[src/rtl/memory_access_stage.sv]
// rtl/memory_access_stage.sv - RV32I memory stage with ready/valid data port and MEM/WB register
module memory_access_stage (
    input  logic        clk,
    input  logic        rst_n,
    input  logic        reg_write_m,
    input  logic [1:0]  result_src_m,
    input  logic        mem_write_m,
    input  logic [2:0]  funct3_m,
    input  logic [31:0] alu_result_m,
    input  logic [31:0] write_data_m,
    input  logic [4:0]  rd_m,
    input  logic [31:0] pc_plus_4_m,
    output logic        dmem_req,
    output logic        dmem_we,
    output logic [31:0] dmem_addr,
    output logic [31:0] dmem_wdata,
    output logic [3:0]  dmem_be,
    input  logic        dmem_ready,
    input  logic [31:0] dmem_rdata,
    output logic        stall_m,
    output logic        misaligned_m,
    output logic        reg_write_w,
    output logic [1:0]  result_src_w,
    output logic [31:0] alu_result_w,
    output logic [31:0] read_data_w,
    output logic [31:0] pc_plus_4_w,
    output logic [4:0]  rd_w
);
    localparam logic [0:0] S_IDLE = 1'b0;
    localparam logic [0:0] S_WAIT = 1'b1;

    logic [0:0]  state;
    logic [1:0]  a;
    logic        access;
    logic        is_load;
    logic        misaligned;
    logic        active;
    logic [31:0] shifted;
    logic [31:0] load_data;

    assign a       = alu_result_m[1:0];
    assign access  = (result_src_m == 2'b01) || mem_write_m;
    // a load that also asserts mem_write is handled as a store
    assign is_load = (result_src_m == 2'b01) && !mem_write_m;
    assign misaligned = access &&
                        (((funct3_m[1:0] == 2'b01) && a[0]) ||
                         ((funct3_m[1:0] == 2'b10) && (a != 2'b00)));

    // inputs are held by upstream during WAIT, so the request stays stable
    assign active       = (state == S_WAIT) || (access && !misaligned);
    assign dmem_req     = active;
    assign stall_m      = active && !dmem_ready;
    assign misaligned_m = (state == S_IDLE) && misaligned;
    assign dmem_we      = active && mem_write_m;
    assign dmem_addr    = {alu_result_m[31:2], 2'b00};

    always_comb begin
        dmem_wdata = 32'h0;
        dmem_be    = 4'b0000;
        if (dmem_we) begin
            case (funct3_m[1:0])
                2'b00: begin
                    dmem_wdata = {4{write_data_m[7:0]}};
                    dmem_be    = 4'b0001 << a;
                end
                2'b01: begin
                    dmem_wdata = {2{write_data_m[15:0]}};
                    dmem_be    = 4'b0011 << a;
                end
                default: begin
                    dmem_wdata = write_data_m;
                    dmem_be    = 4'b1111;
                end
            endcase
        end
    end

    assign shifted = dmem_rdata >> {a, 3'b000};

    always_comb begin
        case (funct3_m)
            3'b000:  load_data = {{24{shifted[7]}}, shifted[7:0]};
            3'b001:  load_data = {{16{shifted[15]}}, shifted[15:0]};
            3'b100:  load_data = {24'h0, shifted[7:0]};
            3'b101:  load_data = {16'h0, shifted[15:0]};
            default: load_data = dmem_rdata;
        endcase
    end

    always_ff @(posedge clk) begin
        if (!rst_n) begin
            state        <= S_IDLE;
            reg_write_w  <= 1'b0;
            result_src_w <= 2'b00;
            alu_result_w <= 32'h0;
            read_data_w  <= 32'h0;
            pc_plus_4_w  <= 32'h0;
            rd_w         <= 5'd0;
        end else if (active && !dmem_ready) begin
            state       <= S_WAIT;
            reg_write_w <= 1'b0;
            rd_w        <= 5'd0;
        end else begin
            state        <= S_IDLE;
            reg_write_w  <= reg_write_m && !misaligned_m;
            result_src_w <= result_src_m;
            alu_result_w <= alu_result_m;
            read_data_w  <= (active && is_load) ? load_data : 32'h0;
            pc_plus_4_w  <= pc_plus_4_m;
            rd_w         <= rd_m;
        end
    end
endmodule

[config.mk]
export PLATFORM = ihp-sg13g2
export DESIGN_NAME = memory_access_stage
export DESIGN_NICKNAME = d
export VERILOG_FILES = /design/src/rtl/memory_access_stage.sv
export SDC_FILE = /design/constraint.sdc
export NUM_CORES = 1
export LEC_CHECK = 0
export BUFFER_PORTS_ARGS = -buffer_cell sg13g2_buf_2
export CAP_MARGIN = 5
export CORE_AREA = 20 20 175 178
export CTS_CLUSTER_SIZE = 8
export DETAILED_ROUTE_END_ITERATION = 10
export DIE_AREA = 0 0 195 198
export PLACE_DENSITY = 0.81
export SLEW_MARGIN = 25
export SYNTH_ARGS = -nofsm -noshare
export SYNTH_HDL_FRONTEND = slang
export SYNTH_SLANG_ARGS = --single-unit
[constraint.sdc]
create_clock -name clk -period 2.66 [get_ports clk]
set_input_delay 0.532 -clock clk [delete_from_list [all_inputs] [get_ports clk]]
set_output_delay 0.532 -clock clk [all_outputs]
set_load 0.01 [all_outputs]
==> impl_metrics.xml <==
<?xml version="1.0" encoding="UTF-8"?>
<metrics>
  <group name="finish">
    <metric name="antenna_cells_inserted" unit="">0</metric>
    <metric name="commonest_cells_after_routing_fill_and_taps_aside" unit="">sg13g2_buf_2 (317), sg13g2_dfrbpq_1 (105), sg13g2_tiehi (105), sg13g2_inv_1 (85), sg13g2_o21ai_1 (75)</metric>
    <metric name="layout_net_count" unit="">1269</metric>
    <metric name="layout.cells.non_filler" unit="">1131</metric>
    <metric name="drive_above_1_share" unit="%">29.80</metric>
    <metric name="layout_commonest_cell" unit="">sg13g2_buf_2</metric>
    <metric name="syn2layout_area_growth" unit="%">37.01</metric>
  </group>
  <group name="critical_path">
    <metric name="crit_path_max_fanout" unit="">7</metric>
    <metric name="required" unit="ns">2.13</metric>
    <metric name="timing.critical_path.max_delay_family" unit="">buffers and inverters</metric>
    <metric name="cp-start-kind" unit="">primary input</metric>
    <metric name="path_cells" unit="">buf_2 -&gt; xor2_1 -&gt; a22oi_1 -&gt; o21ai_1 -&gt; buf_1 -&gt; buf_1 -&gt; a21oi_1 -&gt; buf_2</metric>
    <metric name="critical_path_class" unit="">in2out</metric>
    <metric name="cp_num_cells" unit="">8</metric>
    <metric name="arrival" unit="ns">1.63</metric>
    <metric name="critical_path.endpoint_type" unit="">output port</metric>
    <metric name="worst-r2r-cell-count" unit="">8</metric>
    <metric name="worstPathBufferInverterCount" unit="">4</metric>
    <metric name="crit_path_top_delay_cell" unit="">sg13g2_o21ai_1</metric>
    <metric name="max_stage_delay" unit="ns">0.21</metric>
  </group>
  <group name="sta">
    <metric name="fmax" unit="MHz">461.8</metric>
    <metric name="report.final.setup_viol" unit="">0</metric>
    <metric name="worstMarginPinSlew" unit="ns">0.5433</metric>
    <metric name="final_period_minus_worst_setup_slack" unit="ns">2.165</metric>
    <metric name="fin_skew" unit="ns">0.01246</metric>
    <metric name="fin_tns_setup" unit="ns">0</metric>
    <metric name="fanout_violations" unit="">1</metric>
    <metric name="rsz0062_at_grt" unit="">no</metric>
    <metric name="hold_violations" unit="">0</metric>
    <metric name="slew_violations" unit="">0</metric>
    <metric name="fin_crit_sh" unit="%">81.41</metric>
    <metric name="slew_headroom" unit="%">78.33</metric>
  </group>
  <group name="run_status">
    <metric name="run_status" unit="">finished with violations</metric>
    <metric name="violated_checks" unit="">max-fanout violations</metric>
  </group>
  <group name="power">
    <metric name="seq_power_share" unit="%">54.7</metric>
    <metric name="p_int" unit="W">0.003360</metric>
    <metric name="power_switching_share" unit="%">18.71</metric>
    <metric name="power_density" unit="nW/um2">283.2</metric>
    <metric name="power.share.combinational" unit="%">12.3</metric>
    <metric name="clock_power_share" unit="%">32.9</metric>
    <metric name="p_sw" unit="W">0.0007737</metric>
    <metric name="leakage" unit="nW">673.9</metric>
    <metric name="vdd.ir_drop.worst" unit="mV">3.354</metric>
  </group>
  <group name="routing">
    <metric name="drt-wirelength-per-cell" unit="um">26.71</metric>
    <metric name="mean_number_of_vias_per_cell" unit="">5.230</metric>
    <metric name="drt_total_wl" unit="mm">30.21</metric>
    <metric name="num_vias" unit="">5915</metric>
    <metric name="remaining_drc_errors" unit="">0</metric>
    <metric name="drt_iter0_drc" unit="">262</metric>
    <metric name="detail_route.first_pass.iterations" unit="">4</metric>
    <metric name="detail-route-antenna-nets" unit="">0</metric>
  </group>
  <group name="placed_design">
    <metric name="place.gp.congestion" unit="">0.6189</metric>
    <metric name="number_of_port_buffers" unit="">316</metric>
    <metric name="hpwlAfterDp" unit="mm">25.62</metric>
    <metric name="placed_cells" unit="">1107</metric>
  </group>
  <group name="cts">
    <metric name="clock_latency" unit="ns">0.30</metric>
    <metric name="clkSlewWorstSetupHoldPaths" unit="ns">0.03</metric>
    <metric name="cts_htree_levels" unit="">4</metric>
    <metric name="post_cts_setup_repair_bufs" unit="">0</metric>
    <metric name="cts.hold.buffers_added" unit="">0</metric>
    <metric name="ctsLongestPathBuffers" unit="">2</metric>
    <metric name="cts_resized" unit="">0</metric>
    <metric name="tritoncts_clock_tree" unit="">done</metric>
    <metric name="cts_buffers" unit="">17</metric>
    <metric name="clk_root_buffer_cell" unit="">sg13g2_buf_8</metric>
    <metric name="cts_num_sinks" unit="">105</metric>
  </group>
  <group name="grt">
    <metric name="grt.overflow.total" unit="">0</metric>
    <metric name="grt_util_all_layers" unit="%">10.25</metric>
    <metric name="vias_in_the_first_global_route" unit="">5970</metric>
    <metric name="grt_first_pass_wirelength" unit="mm">44.50</metric>
    <metric name="antenna_found_initial" unit="">0</metric>
    <metric name="grt_start_max_net_pins" unit="">17</metric>
  </group>
  <group name="logic_synthesis">
    <metric name="synthDistinctLibCells" unit="">29</metric>
    <metric name="ys_warn_count" unit="">1</metric>
    <metric name="syn_area" unit="um2">10650</metric>
    <metric name="synth_area_per_cell" unit="um2">15.20</metric>
    <metric name="netlist_instances" unit="">701</metric>
    <metric name="ys_seq_elements" unit="">105</metric>
    <metric name="synth_seq_area_share" unit="%">48.28</metric>
    <metric name="yosys_most_used_dff" unit="">sg13g2_dfrbpq_1</metric>
  </group>
  <group name="floorplan">
    <metric name="die_area" unit="um2">38610</metric>
    <metric name="io_pins" unit="">319</metric>
    <metric name="die-height" unit="um">198</metric>
    <metric name="tap_cells" unit="">0</metric>
    <metric name="initial_core_util" unit="%">44.48</metric>
    <metric name="dieWidth" unit="um">195</metric>
    <metric name="core_area" unit="um2">23950</metric>
    <metric name="placementRows" unit="">41</metric>
  </group>
  <group name="run">
    <metric name="cap_violations" unit="">0</metric>
  </group>
  <group name="min_path">
    <metric name="hold-path-cell-count" unit="">2</metric>
    <metric name="hp-class" unit="">reg2reg</metric>
  </group>
</metrics>
-- synthesized netlist by cell type (2+ instances only) --
library cell	number	share of area (%)
sg13g2_a21o_1	30	3.6
sg13g2_a21oi_1	60	5.1
sg13g2_a21oi_2	2	0.27
sg13g2_a221oi_1	18	2.5
sg13g2_a22oi_1	2	0.20
sg13g2_and2_1	31	2.6
sg13g2_buf_1	55	3.7
sg13g2_buf_16	5	2.1
sg13g2_buf_2	18	1.5
sg13g2_buf_4	4	0.54
sg13g2_buf_8	7	1.5
sg13g2_dfrbpq_1	105	48
sg13g2_inv_1	78	4.0
sg13g2_mux2_1	9	1.5
sg13g2_nand2_1	42	2.9
sg13g2_nand2b_1	28	2.4
sg13g2_nand3_1	68	5.8
sg13g2_nor2_1	32	2.2
sg13g2_nor2b_1	4	0.34
sg13g2_nor3_1	12	1.0
sg13g2_o21ai_1	75	6.4
sg13g2_or2_1	9	0.77
-- logic make-up after synthesis --
kind of cell / Yosys count / share of synthesized area (%)
flops: 105 / 48.28
compound gates: 187 / 18.00
buf+inv: 168 / 13.59
mux: 9 / 1.533
simple gates: 229 / 18.32
other cells: 2 / 0.1362
xor+xnor: 1 / 0.1362
-- flip-flops by register name, summed over array words and instances (netlist names) --
signal,count
alu_result_w,32
pc_plus_4_w,32
read_data_w,32
rd_w,5
result_src_w,2
reg_write_w,1
state,1
-- worst reg2reg max path, stage by stage (launching register included) --
cell and delay [ns]:
sg13g2_dfrbpq_1 0.22, sg13g2_a21oi_2 0.07, sg13g2_inv_4 0.05, sg13g2_buf_1 0.14, sg13g2_buf_1 0.20, sg13g2_buf_1 0.18
sg13g2_buf_1 0.20, sg13g2_nand3_1 0.12, sg13g2_o21ai_1 0.06
-- routing by layer --
layer | part of all wire [%] | global-route usage, % | wire length [um]
Metal5 | 0 | 0 | 0
Metal4 | 2.9 | 0.2909 | 886
Metal3 | 42 | 15.37 | 12730
Metal2 | 55 | 26.79 | 16590
-- cell type report --
class	instances	area, um2
Clock buffer	17	749.3
Clock inverter	7	38.10
Fill cell	1304	9357
Inverter	79	435.5
Multi-Input combinational cell	426	4048
Sequential cell	105	5144
Tie cell	107	776.6
Timing Repair Buffer	390	3406
-- path summary, 6_finish.rpt --
check / start / end / slack (ns)
setup / recovery: funct3_m[0] / dmem_be[2] / 0.49
hold reg to reg: result_src_w[1]$_SDFFE_PN0N_ / result_src_w[1]$_SDFFE_PN0N_ / 0.29
hold / removal: result_src_w[1]$_SDFFE_PN0N_ / result_src_w[1]$_SDFFE_PN0N_ / 0.29
setup reg to reg: state$_SDFF_PN0_ / pc_plus_4_w[8]$_SDFFE_PN0N_ / 1.28
-- power groups by stage --
stage / clock, W / sequential (W) / combinational (W)
2_1_floorplan: 0 / 0.00229 / 0.000272
3_3_place_gp: 0 / 0.00228 / 0.000497
3_5_place_dp: 0 / 0.00228 / 0.000505
4_1_cts: 0.00139 / 0.00226 / 0.000508
5_1_grt: 0.00145 / 0.00227 / 0.000561
6_report: 0.00136 / 0.00226 / 0.000510
-- stage by stage --
stage / power [W] / cell area, um2 / hold WS, ns / utilization [%] / worst slack (ns)
floorplan: 0.002565 / 11420 / 0.2913 / - / 0.8416
CTS: 0.004159 / 14600 / 0.2881 / 60.94 / 0.4878
detailed placement: 0.002786 / 13810 / 0.2792 / 57.65 / 0.4898
global placement: 0.002775 / 13810 / 0.2752 / 57.65 / 0.5228
finish: 0.004134 / 14600 / 0.2852 / 60.94 / 0.4946
global route: 0.004277 / 14600 / 0.3010 / 60.94 / 0.4028
No activity file was read; power rests on OpenSTA's default activity.
